File: src/rtl/alu_seq.sv
// alu_seq: registered ALU with a valid/ready input handshake, iterative
// shift-add multiply, optional iterative restoring divide, an internal
// accumulator and zero/carry/err status flags. One operation in flight.
// Optional feature macro: ALU_DIV_EN (DIV/MOD divider present when defined;
// when undefined, DIV/MOD return d=0 with err=1 in a single cycle).
module alu_seq #(
    parameter int WIDTH = 12,
    parameter int DW    = 32
) (
    input  logic             clk,
    input  logic             rst,
    input  logic             in_valid,
    output logic             in_ready,
    input  logic [3:0]       op,
    input  logic [WIDTH-1:0] a,
    input  logic [WIDTH-1:0] b,
    output logic             out_valid,
    output logic [DW-1:0]    d,
    output logic             zero,
    output logic             carry,
    output logic             err,
    output logic             busy
);
    localparam int CW = (WIDTH > 1) ? $clog2(WIDTH) : 1;
    localparam int PW = 2 * WIDTH;

    typedef enum logic [1:0] {S_IDLE, S_ITER, S_DONE} state_t;

    state_t            state_q, state_d;
    logic [CW-1:0]     cnt_q, cnt_d;
    logic [WIDTH-1:0]  opa_q, opa_d, opb_q, opb_d;
    logic [PW-1:0]     prod_q, prod_d;    // MUL product, or DIV quotient in the low bits
    logic [DW-1:0]     acc_q, acc_d;
    logic [DW-1:0]     d_q, d_d;
    logic              out_valid_q, out_valid_d;
    logic              zero_q, zero_d, carry_q, carry_d, err_q, err_d;

    logic              accept;
    logic              is_iter;
    logic [DW-1:0]     sc_res;
    logic              sc_carry, sc_err;
    logic [WIDTH:0]    add_w;
    logic [WIDTH-1:0]  sub_w, not_w, ones_w;
    logic [DW-1:0]     a_ext, acc_sum;
    logic [PW-1:0]     mul_step;
`ifdef ALU_DIV_EN
    logic [3:0]        op_q, op_d;
    logic [WIDTH-1:0]  rem_q, rem_d;
    logic [WIDTH:0]    trial;
    logic              ge;
    logic [WIDTH-1:0]  rem_next;
    logic [PW-1:0]     quo_step;
`endif

    assign in_ready  = (state_q != S_ITER);
    assign busy      = ~in_ready;
    assign accept    = in_valid & in_ready;
    assign out_valid = out_valid_q;
    assign d         = d_q;
    assign zero      = zero_q;
    assign carry     = carry_q;
    assign err       = err_q;

    assign add_w   = {1'b0, a} + {1'b0, b};
    assign sub_w   = a - b;
    assign not_w   = ~a;
    assign ones_w  = '1;
    assign a_ext   = DW'(a);
    assign acc_sum = acc_q + a_ext;

    // One multiply step, MSB of the multiplier first.
    assign mul_step = (prod_q << 1) + (opb_q[cnt_q] ? {{WIDTH{1'b0}}, opa_q} : '0);

`ifdef ALU_DIV_EN
    // One restoring-divide step: bring in the next dividend bit, subtract if it fits.
    assign trial    = {rem_q, opa_q[cnt_q]};
    assign ge       = (trial >= {1'b0, opb_q});
    assign rem_next = ge ? (trial[WIDTH-1:0] - opb_q) : trial[WIDTH-1:0];
    assign quo_step = (prod_q << 1) | {{(PW-1){1'b0}}, ge};
`endif

    // Single-cycle result and flags; also flags which opcodes must iterate.
    always_comb begin
        sc_res   = '0;
        sc_carry = 1'b0;
        sc_err   = 1'b0;
        is_iter  = 1'b0;
        case (op)
            4'd0:  begin sc_res = DW'(add_w); sc_carry = add_w[WIDTH]; end
            4'd1:  begin sc_res = DW'(sub_w); sc_carry = (a < b); end
            4'd2:  sc_res = DW'(a & b);
            4'd3:  sc_res = DW'(a | b);
            4'd4:  sc_res = DW'(a ^ b);
            4'd5:  sc_res = DW'(not_w);
            4'd6:  sc_res = (32'(b) >= DW) ? '0 : (a_ext << b);
            4'd7:  sc_res = (32'(b) >= DW) ? '0 : (a_ext >> b);
            4'd8:  is_iter = 1'b1;
`ifdef ALU_DIV_EN
            4'd9:  begin
                if (b == '0) begin sc_res = DW'(ones_w); sc_err = 1'b1; end
                else is_iter = 1'b1;
            end
            4'd10: begin
                if (b == '0) begin sc_res = a_ext; sc_err = 1'b1; end
                else is_iter = 1'b1;
            end
`else
            4'd9:  sc_err = (ones_w != '0);
            4'd10: sc_err = 1'b1;
`endif
            4'd11: sc_res = {{(DW-1){1'b0}}, (a < b)};
            4'd12: sc_res = acc_sum;
            4'd13: sc_res = '0;
            4'd14: sc_res = a_ext;
            default: sc_res = '0;
        endcase
    end

    // FSM next-state, datapath updates and output register next values.
    always_comb begin
        state_d     = state_q;
        cnt_d       = cnt_q;
        opa_d       = opa_q;
        opb_d       = opb_q;
        prod_d      = prod_q;
        acc_d       = acc_q;
        d_d         = d_q;
        zero_d      = zero_q;
        carry_d     = carry_q;
        err_d       = err_q;
        out_valid_d = 1'b0;
`ifdef ALU_DIV_EN
        op_d        = op_q;
        rem_d       = rem_q;
`endif
        case (state_q)
            S_ITER: begin
                cnt_d = cnt_q - CW'(1);
`ifdef ALU_DIV_EN
                if (op_q == 4'd8) prod_d = mul_step;
                else begin
                    prod_d = quo_step;
                    rem_d  = rem_next;
                end
`else
                prod_d = mul_step;
`endif
                if (cnt_q == '0) begin
                    state_d     = S_DONE;
                    out_valid_d = 1'b1;
`ifdef ALU_DIV_EN
                    case (op_q)
                        4'd8:    d_d = DW'(mul_step);
                        4'd9:    d_d = DW'(quo_step);
                        default: d_d = DW'(rem_next);
                    endcase
`else
                    d_d = DW'(mul_step);
`endif
                    zero_d  = (d_d == '0);
                    carry_d = 1'b0;
                    err_d   = 1'b0;
                end
            end
            default: begin
                state_d = S_IDLE;
                if (accept) begin
                    if (is_iter) begin
                        state_d = S_ITER;
                        cnt_d   = CW'(WIDTH - 1);
                        opa_d   = a;
                        opb_d   = b;
                        prod_d  = '0;
`ifdef ALU_DIV_EN
                        op_d    = op;
                        rem_d   = '0;
`endif
                    end else begin
                        out_valid_d = 1'b1;
                        d_d         = sc_res;
                        zero_d      = (sc_res == '0);
                        carry_d     = sc_carry;
                        err_d       = sc_err;
                        if (op == 4'd12) acc_d = acc_sum;
                        if (op == 4'd13) acc_d = '0;
                    end
                end
            end
        endcase
    end

    // State and output registers with synchronous reset.
    always_ff @(posedge clk) begin
        if (rst) begin
            state_q     <= S_IDLE;
            cnt_q       <= '0;
            opa_q       <= '0;
            opb_q       <= '0;
            prod_q      <= '0;
            acc_q       <= '0;
            d_q         <= '0;
            zero_q      <= 1'b0;
            carry_q     <= 1'b0;
            err_q       <= 1'b0;
            out_valid_q <= 1'b0;
`ifdef ALU_DIV_EN
            op_q        <= '0;
            rem_q       <= '0;
`endif
        end else begin
            state_q     <= state_d;
            cnt_q       <= cnt_d;
            opa_q       <= opa_d;
            opb_q       <= opb_d;
            prod_q      <= prod_d;
            acc_q       <= acc_d;
            d_q         <= d_d;
            zero_q      <= zero_d;
            carry_q     <= carry_d;
            err_q       <= err_d;
            out_valid_q <= out_valid_d;
`ifdef ALU_DIV_EN
            op_q        <= op_d;
            rem_q       <= rem_d;
`endif
        end
    end
endmodule

File: config.mk
export PLATFORM = ihp-sg13g2
export DESIGN_NAME = alu_seq
export DESIGN_NICKNAME = d
export VERILOG_FILES = /design/src/rtl/alu_seq.sv
export SDC_FILE = /design/constraint.sdc
export NUM_CORES = 1
export LEC_CHECK = 0
export CORE_UTILIZATION = 39
export CTS_BUF_LIST = sg13g2_buf_8
export CTS_CLUSTER_DIAMETER = 200
export DETAILED_ROUTE_END_ITERATION = 12
export DONT_BUFFER_PORTS = 1
export HOLD_SLACK_MARGIN = 0.02
export SLEW_MARGIN = 40
export SYNTH_ARGS = -nofsm -noshare
export SYNTH_HDL_FRONTEND = slang
export SYNTH_SLANG_ARGS = --single-unit
File: constraint.sdc
create_clock -name clk -period 2.5 [get_ports clk]
set_input_delay 0.125 -clock clk [delete_from_list [all_inputs] [get_ports clk]]
set_output_delay 0.125 -clock clk [all_outputs]
set_load 0.005 [all_outputs]
==> results of run 1 <==
==> power by group <==
| part | switching (mW) | internal [mW] | total, mW |
|---|---|---|---|
| Combinational | 0.353 | 0.244 | 0.597 |
| Clock | 0.758 | 1.44 | 2.20 |
| Sequential | 0.0166 | 2.66 | 2.67 |
| Total | 1.13 | 4.34 | 5.47 |
==> stage by stage <==
stage | TNS (ns) | setup WS, ns
2_1_floorplan | 0 | 0.3451
4_1_cts | 0 | 0.02083
5_1_grt | -0.04331 | -0.04208
3_5_place_dp | -0.09688 | -0.08334
3_3_place_gp | -0.08396 | -0.08396
6_report | 0 | 0.08656
==> flip-flops by register name, summed over array words and instances (netlist names) <==
register   cells
prod_q        23
carry          1
acc_q         32
d             32
err            1
zero           1
opb_q         12
state_q        2
opa_q         12
cnt_q          4
out_valid      1
==> layer usage <==
layer / global-route usage [%] / wire, um / vias up / part of all wire, %
Metal1: - / - / 6383 / -
Metal2: 24.18 / 28210 / 6138 / 47
Metal3: 16.49 / 27750 / 646 / 46
Metal4: 0.3274 / 4347 / 19 / 7.2
Metal5: 0 / 133 / - / 0.22
==> synthesized netlist by cell type, types with 19 or more instances <==
cell,number,area share [%]
nand2_1,211,6.8
buf_1,190,6.1
nor2_1,169,5.4
a21oi_1,151,6.1
o21ai_1,141,5.7
dfrbpq_1,121,26
nand3_1,75,3.0
nor3_1,64,2.6
a22oi_1,56,2.7
a221oi_1,53,3.4
xnor2_1,50,3.2
buf_2,49,2.0
mux2_1,49,3.9
and2_1,46,1.9
nor2b_1,46,1.9
a21o_1,41,2.3
inv_1,39,0.94
nor4_1,29,1.4
xor2_1,28,1.8
nand4_1,27,1.3
nand2b_1,26,1.0
buf_4,24,1.5
and3_1,20,1.1
or2_1,19,0.77
==> cells by family after synthesis <==
family                 Yosys count
AND/OR/NAND/NOR                788
flip-flops                     121
multiplexers                    63
AO/OA/AOI/OAI                  447
buffers and inverters          308
other                            1
XOR/XNOR                        78
==> area by class of cell <==
cell class / instances / area share, %
flip-flops and latches: 121 / 24.82
clock buffers: 49 / 4.840
tie cells: 121 / 3.678
repair buffers: 178 / 6.572
inverters: 40 / 0.9194
clock inverters: 7 / 0.1596
multi-input cells: 1376 / 59.01
==> tightest hold or removal path: stages <==
cell	delay, ns
xor2_1	0.07
nand3b_1	0.05
a21oi_1	0.06
==> worst paths after layout <==
check / cells past startpoint / startpoint / to / slack [ns]
worst min register to register: 2 / opb_q[6] / opb_q[6] / 0.29
worst min-delay path: 3 / a[3] / acc_q[3] / 0.05
worst max register to register: 12 / acc_q[1] / zero / 0.09
worst max-delay path: 12 / acc_q[1] / zero / 0.09
==> what timing repair did <==
| action | 4_1_cts | 5_1_grt |
|---|---|---|
| endpoints found under the hold margin | 103 | 1 |
| setup buffers | 0 | 14 |
| hold buffers | 26 | 1 |
| resized for setup | 0 | 6 |
| setup endpoints to repair | 0 | 15 |
==> results.md, run 1 <==
Placement:
- The final weighted congestion in routability-driven placement is 0.5268.
- The total half-perimeter wirelength after legalization and detailed placement is 43.63 mm.
- In this run, placement finished with an instance count of 1778.
- In this run the tool buffered the top-level ports with 0 buffer cells.
- The post-detailed-placement cell area is 0.02198 mm^2.

Clocking:
- The number of clock buffers inserted by TritonCTS is 49.
- TritonCTS built the clock tree.
- CTS placed an instance of buf_8 at the clock tree root.
- The insertion delay of the later-clocked pin in the worst-skew pair is 0.31 ns.
- The clock passes through at most 3 buffers.
- The clock drives 121 sinks.
- The clock slew seen by the registers of the worst setup and hold paths is 0.03 ns.
- In this run the number of H-tree levels came out at 5.

Layout:
- The multi-input gate area in the final layout is between 0.01 and 0.015 mm^2.
- The proportion of layout cells with a drive suffix above 1 is ~4.4%.
- After routing the design area is 0.02388 mm^2.
- Once layout is complete, the utilization of the core stands at 41.78%.
- After the flow finishes, the layout carries non-filler instances totaling 1892.
- In the final layout, flip-flops and latches occupy 0.005928 mm^2.
- The top cell types in the final layout, fill and taps aside, are 211 x nand2_1, 169 x nor2_1, 151 x a21oi_1.
- The commonest non-fill, non-tap cell in the layout is nand2_1.
- The number of antenna diodes is 0.
- The post-synthesis to final-layout area growth is 6.069%.
- The final-layout fill cell count is 3661.
- In the final design database the tool counted between 1500 and 2000 nets.

Timing:
- Clock skew on the completed layout was measured at 0.01251 ns.
- The transition time at the pin with the least slew margin is 0.5346 ns.
- The number of pins with negative max-slew slack in the final report is 0.
- The number of hold violations in the final report was 0.
- Setup violations remaining at the end of the flow were counted as 0.
- The smallest hold slack is between 0.04 and 0.05 ns.
- The worst slew slack as a fraction of its limit is between 70% and 80%.
- The post-route clock period utilization is 96.54%.
- The post-layout minimum cycle time is 2.413 ns.
- The max-fanout violation count is 1.
- The fmax is around 0.41 GHz.

Synthesis:
- The largest family of logic cells by synthesized area is simple AND/OR/NAND/NOR gates.
- The mux contribution to synthesized area is around 6.3%.
- The register area share after synthesis is between 20% and 30%.
- The synthesized design contains about 120 register bits.
- Of the total synthesized cell area, the portion taken by XOR and XNOR cells is about 5%.
- The total of warnings raised by yosys is 1.
- The gate count of the mapped netlist is ~1800.
- The flip-flop cell with the highest count after synthesis is dfrbpq_1.
- The post-synthesis compound-gate area fraction is 20.52%.
- The count of different cell masters after synthesis is 39.
- A synthesized cell averages 12.47 um^2.
- After synthesis the cells add up to around 0.023 mm^2.
- The fraction of the mapped netlist area in simple logic gates is 30.62%.

Routing:
- For this run, design rule violations remaining after detail routing come to 0.
- The detailed-routing iteration count for the pre-antenna-repair pass is 5.
- The total wire length after detailed routing is 60.44 mm.
- In this run, the number of DRC markers left after iteration 0 of detailed routing was 1051.
- The routed layout has about 13000 vias.
- Dividing the detail-routed wire length by the instance count gives 31.95 um.
- The via density per instance is 6.969.
- The count of nets left with antenna violations once routing finished came out at 0.

Global routing:
- After global routing the overflow that remains totals 0.
- The first global-routing pass estimated 89.40 mm of wire.
- The number of global-route vias before repair came to between 10000 and 15000.
- The number of antenna violations at the first check in global routing is 0.
- Entering global routing, the biggest net connects 98 pins.
- For this run, the total global-route usage over all layers was measured as 10.05%.

Setup path:
- The critical path contains buffers and inverters numbering 0 combined.
- The signal on the critical path passes through a22oi_1 > or4_1 > and3_1 > nor2_2 > o21ai_1 > nand2_1 > mux2_1 > a221oi_1 > nand4_1 > or4_1 > or4_1 > o21ai_1.
- The critical path arrival is 2.59 ns.
- The maximum cell stage delay along the critical path is ~0.39 ns.
- The worst setup path is captured at a flip-flop.
- Grouping stages by cell kind, the critical path spends the most delay in simple AND/OR/NAND/NOR gates.
- STA classifies the critical path startpoint as a flip-flop.
- STA puts the critical path data required time at 2.68 ns.
- The critical path in this run is classified as flip-flop to flip-flop.
- In this run the worst path has a maximum fanout of 5.
- On the critical path, the stage with the largest delay is an instance of a221oi_1.
- Counting stages on the worst path, the most repeated cell is or4_1.

Job:
- The max-capacitance violation count is 0.

Floorplanning:
- The overall die area is around 0.076 mm^2.
- The floorplan has 63 rows.
- From left edge to right edge, the die measures 275.3 um.
- For this configuration, the core starts out at a cell density of 39.39%.
- The I/O pin count is just under 70.
- In this run the vertical extent of the chip is 275.3 um.
- The flow inserted 0 tap cells.
- The total area inside the core boundary comes to 0.05715 mm^2.

Outcome:
- The flow ran to the end, but the final reports show violations.
- The checks that failed: max-fanout violations.

Power and ir drop:
- The leakage dissipation is approximately 2200 nW.
- The power per standard cell area is approximately 230 mW/mm^2.
- IR analysis of the VDD net gives a maximum drop of 6.326 mV.
- After layout, the design draws a total of 5.470 mW.

Min path:
- The worst hold-check path type is input pin to flip-flop.
Note: power is estimated with default switching activity, not from simulation.
==> inputs of run 2 (changes only) <==
--- a/config.mk
+++ b/config.mk
@@ -11,6 +11,7 @@
 export DETAILED_ROUTE_END_ITERATION = 12
 export DONT_BUFFER_PORTS = 1
 export HOLD_SLACK_MARGIN = 0.02
+export SETUP_SLACK_MARGIN = 0.15
 export SLEW_MARGIN = 40
 export SYNTH_ARGS = -nofsm -noshare
 export SYNTH_HDL_FRONTEND = slang
==> run 2 against run 1 <==
Net effect:
- the run ends with negative hold slack, max-fanout violations unresolved
- first-iteration DRC count grew 11%
- routed wire length grew 1.3%
- via count grew 2.1%
- register-to-register slack gained 0.10 ns
- critical path depth is the same
- cell count grew 3.5%
- combinational power grew 2%
- die area is the same
- setup slack gained 0.10 ns
- core utilization grew 1.9 points
- count of clock-buffer cells in the layout is the same
- critical path type unchanged
- highest routed layer unchanged
==> results.md, run 2 (same netlist as run 1, synthesis figures left out) <==
Routing:
- The Metal4 wire length was 4.637 mm (+6.7%).
- The DRC violation count after routing is 0 (unchanged).
- The wire length on Metal2 came to 28.79 mm (+2.1%).
- The detail-routed net length per standard cell is 31.26 um (-2.2%).
- The via density per instance is 6.871 (-1.4%).
- The total wire length after detailed routing is 61.23 mm (+1.3%).
- The initial detailed-routing violation count is 1162 (+11%).
- The via count came to 13460 (+2.1%).
- Routed signal wires occupy layers up through Metal5.
- The length of routed Metal3 wiring was 27.70 mm (-0.18%).
- The detailed-routing iteration count for the pre-antenna-repair pass came to 5 (unchanged).
- The number of nets with antenna violations after detailed routing came to 0 (unchanged).

Global routing:
- The all-layer global routing usage is 10.23% (+0.18 points).
- The number of global-route vias before repair came to 12760 (+2.2%).
- The global-route congestion overflow total is 0 (unchanged).
- The largest net degree at the start of global routing is 63 (-36%).
- The number of antenna violations at the first check in global routing is 0 (unchanged).
- The wire length of the first global-routing pass is 91.11 mm (+1.9%).

Setup path:
- The required arrival time at the worst endpoint is 2.68 ns (about the same).
- The sum of buffers and inverters on the critical path is 0 (unchanged).
- The slowest stage of the critical path is the or4_1 cell.
- The critical-path maximum fanout was 6 (+1).
- The type of the worst setup path is flip-flop to flip-flop.
- The most numerous cell type found on the critical path is or4_1.
- The critical path arrival is 2.49 ns (-0.10 ns).
- Walking the worst path, the cells encountered are nor2_2 > or4_1 > and2_1 > a21oi_1 > xnor2_1 > and3_1 > or4_1 > nor4_1 > nand4_1 > or4_1 > or4_1 > o21ai_1.
- The maximum cell stage delay along the critical path is 0.26 ns (-0.13 ns).
- The worst setup path is captured at a flip-flop.
- Grouping stages by cell kind, the critical path spends the most delay in simple AND/OR/NAND/NOR gates.
- The startpoint class of the critical path is a flip-flop.

Min path:
- The worst hold path belongs to the class input pin to flip-flop.

Timing:
- The transition time at the pin with the least slew margin came to 0.3677 ns (-0.1669 ns).
- The worst slew slack as a fraction of its limit is 85.34% (+6.7 points).
- The number of setup violations in the final report is 0 (unchanged).
- The total negative slack for setup checks is 0 ns (unchanged).
- The number of pins with negative max-slew slack in the final report is 0 (unchanged).
- The post-layout minimum cycle time is 2.313 ns (-0.1001 ns).
- The fmax is 0.4323 GHz (+4.3%).
- The smallest hold slack was -0.02425 ns (-0.07348 ns).
- The worst clock skew on the final layout was 0.01426 ns (+0.001743 ns).
- Setup repair after global routing could not meet its margin everywhere.
- The max-fanout violation count came to 1 (unchanged).
- The number of hold violations in the final report is 2 (+2).
- The post-route clock period utilization was 92.54% (-4.0 points).

Outcome:
- The flow ran to the end, but the final reports show violations.
- The final reports fail on negative hold slack, max-fanout violations.

Layout:
- The commonest non-fill, non-tap cell in the layout is nand2_1.
- The count of nets after finishing is 1985 (+3.5%).
- The proportion of layout cells with a drive suffix above 1 is 5.768% (+1.3 points).
- The post-synthesis to final-layout area growth is 10.78%.
- The final-layout fill cell count is 3599 (-1.7%).
- The library cells used most frequently in the layout, excluding fill and tap cells, are 208 x nand2_1, 167 x nor2_1, 148 x a21oi_1.
- The final core utilization is 43.63% (+1.9 points).
- The final non-filler cell area is 0.02494 mm^2 (+4.4%).
- The number of antenna diodes is 0 (unchanged).

Power and ir drop:
- The part of the power in combinational logic is 11.1% (+0.2 points).
- The fraction of power consumed by sequential logic is 48.8% (about the same).
- The switching share of power is 20.38% (-0.23 points).
- The power per standard cell area is 219.6 mW/mm^2 (-4.2%).
- The worst voltage drop across the vdd grid was 5.727 mV (-9.5%).
- The internal power summed over all cells came to 4.357 mW (+0.38%).
- The leakage dissipation is 2121 nW (-2.0%).
- The total power after layout is 5.475 mW (about the same).
- The power dissipated by switching net loads is 1.116 mW (-1.0%).
- The power share of the clock group is 40.1% (about the same).

Placement:
- The post-detailed-placement cell area is 0.02198 mm^2 (unchanged).
- The final weighted congestion in routability-driven placement is 0.5268 (unchanged).
- The number of buffer cells added on primary ports came to 0 (unchanged).
- The total half-perimeter wirelength after legalization and detailed placement is 43.63 mm (unchanged).

Floorplanning:
- The number of well taps is 0 (unchanged).
- The number of standard-cell rows in the floorplan is 63 (unchanged).
- The overall die area is 0.07577 mm^2 (unchanged).
- The I/O pin count is 69 (unchanged).
- The die span in x is 275.3 um (unchanged).
- The vertical die dimension is 275.3 um (unchanged).
- The core region area came to 0.05715 mm^2 (unchanged).
- The effective utilization at floorplan is 39.39% (unchanged).

Clocking:
- The clock slew seen by the registers of the worst setup and hold paths came to 0.03 ns (about the same).
- The number of clock buffers inserted by TritonCTS is 49 (unchanged).
- The clock tree buffer depth is 3 (unchanged).
- The CTS sink count is 121 (unchanged).
- The master cell of the clock root buffer is buf_8.
- The TritonCTS clock tree is built.
- The insertion delay of the later-clocked pin in the worst-skew pair is 0.31 ns (about the same).
- The H-tree level count came to 5 (unchanged).

Job:
- The max-capacitance violation count is 0 (unchanged).
[run 2: cell count changes in the layout (fill, tap and decap cells not counted), moves of 3 or more]
cell	delta
nand2_2	+3
a21oi_2	+3
dfrbpq_2	+4
a21oi_1	-3
buf_1	+4
dfrbpq_1	-4
nand2_1	-3
dlygate4sd3_1	+52
buf_2	+11
[run 2: cell type report]
| class | count | area, um^2 | share of cell area (%) |
|---|---|---|---|
| Multi-Input combinational cell | 1376 | 14170 | 56.80 |
| Sequential cell | 121 | 5935 | 23.80 |
| Clock buffer | 49 | 1156 | 4.634 |
| Clock inverter | 7 | 38.10 | 0.1528 |
| Inverter | 40 | 219.5 | 0.8803 |
| Tie cell | 121 | 878.2 | 3.521 |
| Timing Repair Buffer | 245 | 2547 | 10.21 |
[run 2: per-stage QoR]
stage	cells	setup slack (ns)
after floorplan	1926	0.3451
after global placement	1778	-0.08396
after detailed placement	1778	-0.08334
after CTS	1918	0.1511
after global routing	1959	0.05638
final	1959	0.1866
[run 2: repair_timing]
action	in CTS	in global routing
hold buffers	78	2
endpoints found under the setup margin	2	50
endpoints found under the hold margin	103	2
pin swaps	3	29
setup buffers	6	32
resized for setup	4	26
[run 2: path summary, 6_finish.rpt]
kind                    to      from  slack [ns]  depth (start not counted)
setup / recovery      zero  acc_q[2]        0.19                         12
hold / removal    cnt_q[3]       rst       -0.02                          2
setup reg to reg      zero  acc_q[2]        0.19                         12
hold reg to reg      d[28]     d[28]        0.30                          2
[run 2: power by group through the flow]
| stage | logic (mW) | registers, mW | clock network (mW) |
|---|---|---|---|
| after detailed placement | 0.517 | 2.70 | 0 |
| final | 0.606 | 2.67 | 2.20 |
| after floorplan | 0.514 | 2.68 | 0 |
| after global routing | 0.654 | 2.68 | 2.32 |
| after CTS | 0.575 | 2.67 | 2.21 |
| after global placement | 0.512 | 2.70 | 0 |
[run 2: routing by layer]
metal   vias to the layer above  track usage [%]
Metal1                     6511                -
Metal2                     6275            24.84
Metal3                      661            16.59
Metal4                       14           0.3387
Metal5                        -                0
==> inputs of run 3 (changes only) <==
--- a/config.mk
+++ b/config.mk
@@ -5,6 +5,7 @@
 export SDC_FILE = /design/constraint.sdc
 export NUM_CORES = 1
 export LEC_CHECK = 0
+export ABC_AREA = 1
 export CORE_UTILIZATION = 39
 export CTS_BUF_LIST = sg13g2_buf_8
 export CTS_CLUSTER_DIAMETER = 200
==> run 3 against run 2 <==
Net effect:
- the run ends with max-fanout violations, negative setup slack unresolved
- clock skew fell by 0.0050 ns
- non-clock buffer count grew 111
- total power decreased by 2.0%
- highest routed layer unchanged
==> results.md, run 3 <==
Timing:
- The worst slew slack as a fraction of its limit came to 85.25% (about the same).
- The number of pins with negative max-slew slack in the final report is 0 (unchanged).
- The max-fanout violation count came to 1 (unchanged).
- The transition time at the pin with the least slew margin was 0.3697 ns (+0.002050 ns).
- The total negative slack for setup checks is -1.783 ns (-1.783 ns).
- The number of setup violations in the final report came to 16 (+16).
- The fmax is 0.3632 GHz (-16%).
- The worst clock skew on the final layout is 0.009221 ns (-0.005035 ns).
- The post-layout minimum cycle time came to 2.754 ns (+0.4403 ns).
- The number of hold violations in the final report is 0 (-2).
- Setup repair after global routing could not meet its margin everywhere.
- The minimum setup slack in the final design is -0.2536 ns (-0.4403 ns).
- The post-route clock period utilization came to 110.1% (+18 points).

Global routing:
- The wire length of the first global-routing pass came to 75.79 mm (-17%).
- The number of global-route vias before repair is 11320 (-11%).
- The all-layer global routing usage is 10.49% (+0.26 points).
- The largest net degree at the start of global routing came to 64 (+1.6%).
- The number of antenna violations at the first check in global routing was 0 (unchanged).
- The global-route congestion overflow total was 0 (unchanged).

Setup path:
- The maximum cell stage delay along the critical path is 0.18 ns (-0.08 ns).
- The endpoint identified for the worst register-to-register timing path is acc_q[16].
- The type of the worst setup path is flip-flop to flip-flop.
- The critical-path maximum fanout is 3 (-3).
- The dominant cell type by count on the critical path is buf_1.
- The critical path arrival is 2.92 ns (+0.43 ns).
- The startpoint of the worst-slack reg-to-reg timing path is acc_q[1].
- STA classifies the critical path endpoint as a flip-flop.
- The required arrival time at the worst endpoint is 2.67 ns (about the same).
- The cell with the largest stage delay on the worst path is dfrbpq_2.
- The depth of the most critical reg-to-reg path came to 35 (+23).
- The startpoint class of the critical path is a flip-flop.
- The minimum setup slack among reg-to-reg paths is -0.25 ns (-0.44 ns).

Floorplanning:
- The die span in x is 250.6 um (-9.0%).
- The vertical die dimension is 250.6 um (-9.0%).
- The number of standard-cell rows in the floorplan is 56 (-11%).
- The effective utilization at floorplan is 39.82% (+0.43 points).
- The number of well taps is 0 (unchanged).
- The core region area was 0.04552 mm^2 (-20%).
- The overall die area is 0.06279 mm^2 (-17%).
- The I/O pin count is 69 (unchanged).

Clocking:
- The H-tree level count came to 5 (unchanged).
- The clock tree buffer depth is 3 (unchanged).
- The CTS sink count is 121 (unchanged).
- The clock slew seen by the registers of the worst setup and hold paths was 0.03 ns (about the same).
- The number of clock buffers inserted by TritonCTS is 49 (unchanged).
- The insertion delay of the later-clocked pin in the worst-skew pair is 0.30 ns (about the same).
- The tree is rooted in a buf_8.
- The TritonCTS clock tree is built.

Layout:
- The library cells used most frequently in the layout, excluding fill and tap cells, are 355 x nand2_1, 311 x buf_1, 180 x nor2_1.
- The number of antenna diodes is 0 (unchanged).
- The post-synthesis to final-layout area growth is 24.38%.
- Leaving out fill and tap cells, the most frequent cell in the layout is nand2_1.
- The count of nets after finishing came to 2068 (+4.2%).
- The final core utilization is 49.53% (+5.9 points).
- The final non-filler cell area came to 0.02255 mm^2 (-9.6%).
- The proportion of layout cells with a drive suffix above 1 is 8.908% (+3.1 points).

Synthesis:
- After synthesis, the cell types taking the most area are dfrbpq_1 33%, nand2_1 15%, a21oi_1 9.1%.
- The flip-flop cell with the highest count after synthesis is dfrbpq_1.
- The synthesized area per cell was 11.39 um^2 (-8.7%).
- The count of different cell masters after synthesis is 36 (-7.7%).
- Ranked by instance count, the synthesized netlist is headed by 380 x nand2_1, 186 x nor2_1, 181 x a21oi_1, 149 x inv_1, 128 x nand3_1.
- The register area share after synthesis is 32.70% (+6.4 points).
- The cell area after synthesis came to 0.01813 mm^2 (-19%).
- The area share of the leading cell type in the synthesized netlist is 32.70% (+6.4 points).
- The number of flip-flops and latches in the synthesized netlist is 121 (unchanged).
- The gate count of the mapped netlist is 1592 (-12%).
- The cell taking the most area after synthesis is dfrbpq_1.
- The most frequently used cell type in the post-synthesis netlist is nand2_1.
- The total of warnings raised by yosys is 1 (unchanged).

Routing:
- The via density per instance is 5.855 (-15%).
- The wire length on Metal2 is 25.33 mm (-12%).
- The number of nets with antenna violations after detailed routing is 0 (unchanged).
- The Metal4 wire length is 3.705 mm (-20%).
- The detailed-routing iteration count for the pre-antenna-repair pass came to 5 (unchanged).
- The length of routed Metal3 wiring is 21.98 mm (-21%).
- The DRC violation count after routing is 0 (unchanged).
- The total wire length after detailed routing came to 51.13 mm (-16%).
- The via count is 11960 (-11%).
- The uppermost layer routed is Metal5.
- The detail-routed net length per standard cell is 25.03 um (-20%).
- The initial detailed-routing violation count is 748 (-36%).

Min path:
- The min-delay analysis places its worst path in the category input pin to flip-flop.
- The hold-critical path endpoint is opa_q[2].
- The cell depth of the worst hold path is 2 (unchanged).
- In this run the most critical hold path is launched from a[2].

Outcome:
- The final reports fail on max-fanout violations, negative setup slack.
- The run finished, with violations left.

Power and ir drop:
- The power per standard cell area is 237.9 mW/mm^2 (+8.3%).
- The worst voltage drop across the vdd grid came to 6.106 mV (+6.6%).
- The total power after layout is 5.363 mW (-2.0%).
- The leakage dissipation came to 1517 nW (-28%).

Placement:
- The total half-perimeter wirelength after legalization and detailed placement is 39.57 mm (-9.3%).
- The number of buffer cells added on primary ports is 0 (unchanged).
- The final weighted congestion in routability-driven placement was 0.4779 (-9.3%).
- The post-detailed-placement cell area is 0.02035 mm^2 (-7.4%).

Job:
- The max-capacitance violation count is 0 (unchanged).
-- run 3: stage by stage --
stage	hold WS, ns	setup WS [ns]	instances
floorplan	0.2497	0.05724	1712
global placement	0.2189	-0.1159	1904
detailed placement	0.2259	-0.1499	1904
CTS	0.02228	-0.1142	2010
global route	0.02026	-0.4699	2043
finish	0.02100	-0.2536	2043
-- run 3: worst max-delay path by stage --
stage | slack, ns | cells past startpoint | start | endpoint
floorplan | 0.06 | 28 | cnt_q[2] | zero
global placement | -0.12 | 27 | cnt_q[1] | zero
detailed placement | -0.15 | 27 | cnt_q[1] | zero
CTS | -0.11 | 27 | cnt_q[2] | zero
global route | -0.47 | 28 | cnt_q[2] | zero
finish | -0.25 | 35 | acc_q[1] | acc_q[16]
-- run 3: layout make-up --
type	count	area [um^2]
fillers	2858	22970
multi-input cells	1237	10880
flip-flops and latches	121	5933
repair buffers	356	2818
clock buffers	49	1156
tie cells	121	878.2
inverters	151	836.4
clock inverters	8	43.55
-- run 3: report_power, final --
part / switching (mW) / internal, mW
Clock: 0.721 / 1.44
Combinational: 0.328 / 0.173
Sequential: 0.0232 / 2.68
-- run 3: repair_timing --
action / in CTS / in global routing
setup buffers: 38 / 22
pin swaps: 11 / 31
endpoints found under the hold margin: 73 / 1
hold buffers: 11 / 1
gates cloned: 0 / 0
endpoints found under the setup margin: 21 / 46
gates resized for setup: 26 / 50
-- run 3: critical path, delay by kind of cell, from the launching register on --
family                 cells  cell delay, ns
XOR/XNOR                   1            0.10
AO/OA/AOI/OAI              2            0.16
buffers and inverters     16            1.17
flip-flops                 1            0.18
AND/OR/NAND/NOR           16            1.01
-- run 3: kinds of logic (layout without fill, tap and decap cells) --
| group | count (synthesis) | count (layout) | share of synthesized area [%] |
|---|---|---|---|
| AND/OR/NAND/NOR | 870 | 870 | 38.58 |
| AO/OA/AOI/OAI | 331 | 331 | 17.16 |
| buffers and inverters | 233 | 564 | 8.589 |
| flip-flops | 121 | 121 | 32.70 |
| XOR/XNOR | 34 | 34 | 2.723 |
| multiplexers | 2 | 2 | 0.2002 |
| other | 1 | 121 | 0.04004 |
-- run 3: layer usage --
metal	track usage (%)	up-vias
Metal3	16.60	495
Metal4	0.5818	10
Metal2	25.72	5412
Metal1	-	6045
Metal5	0	-
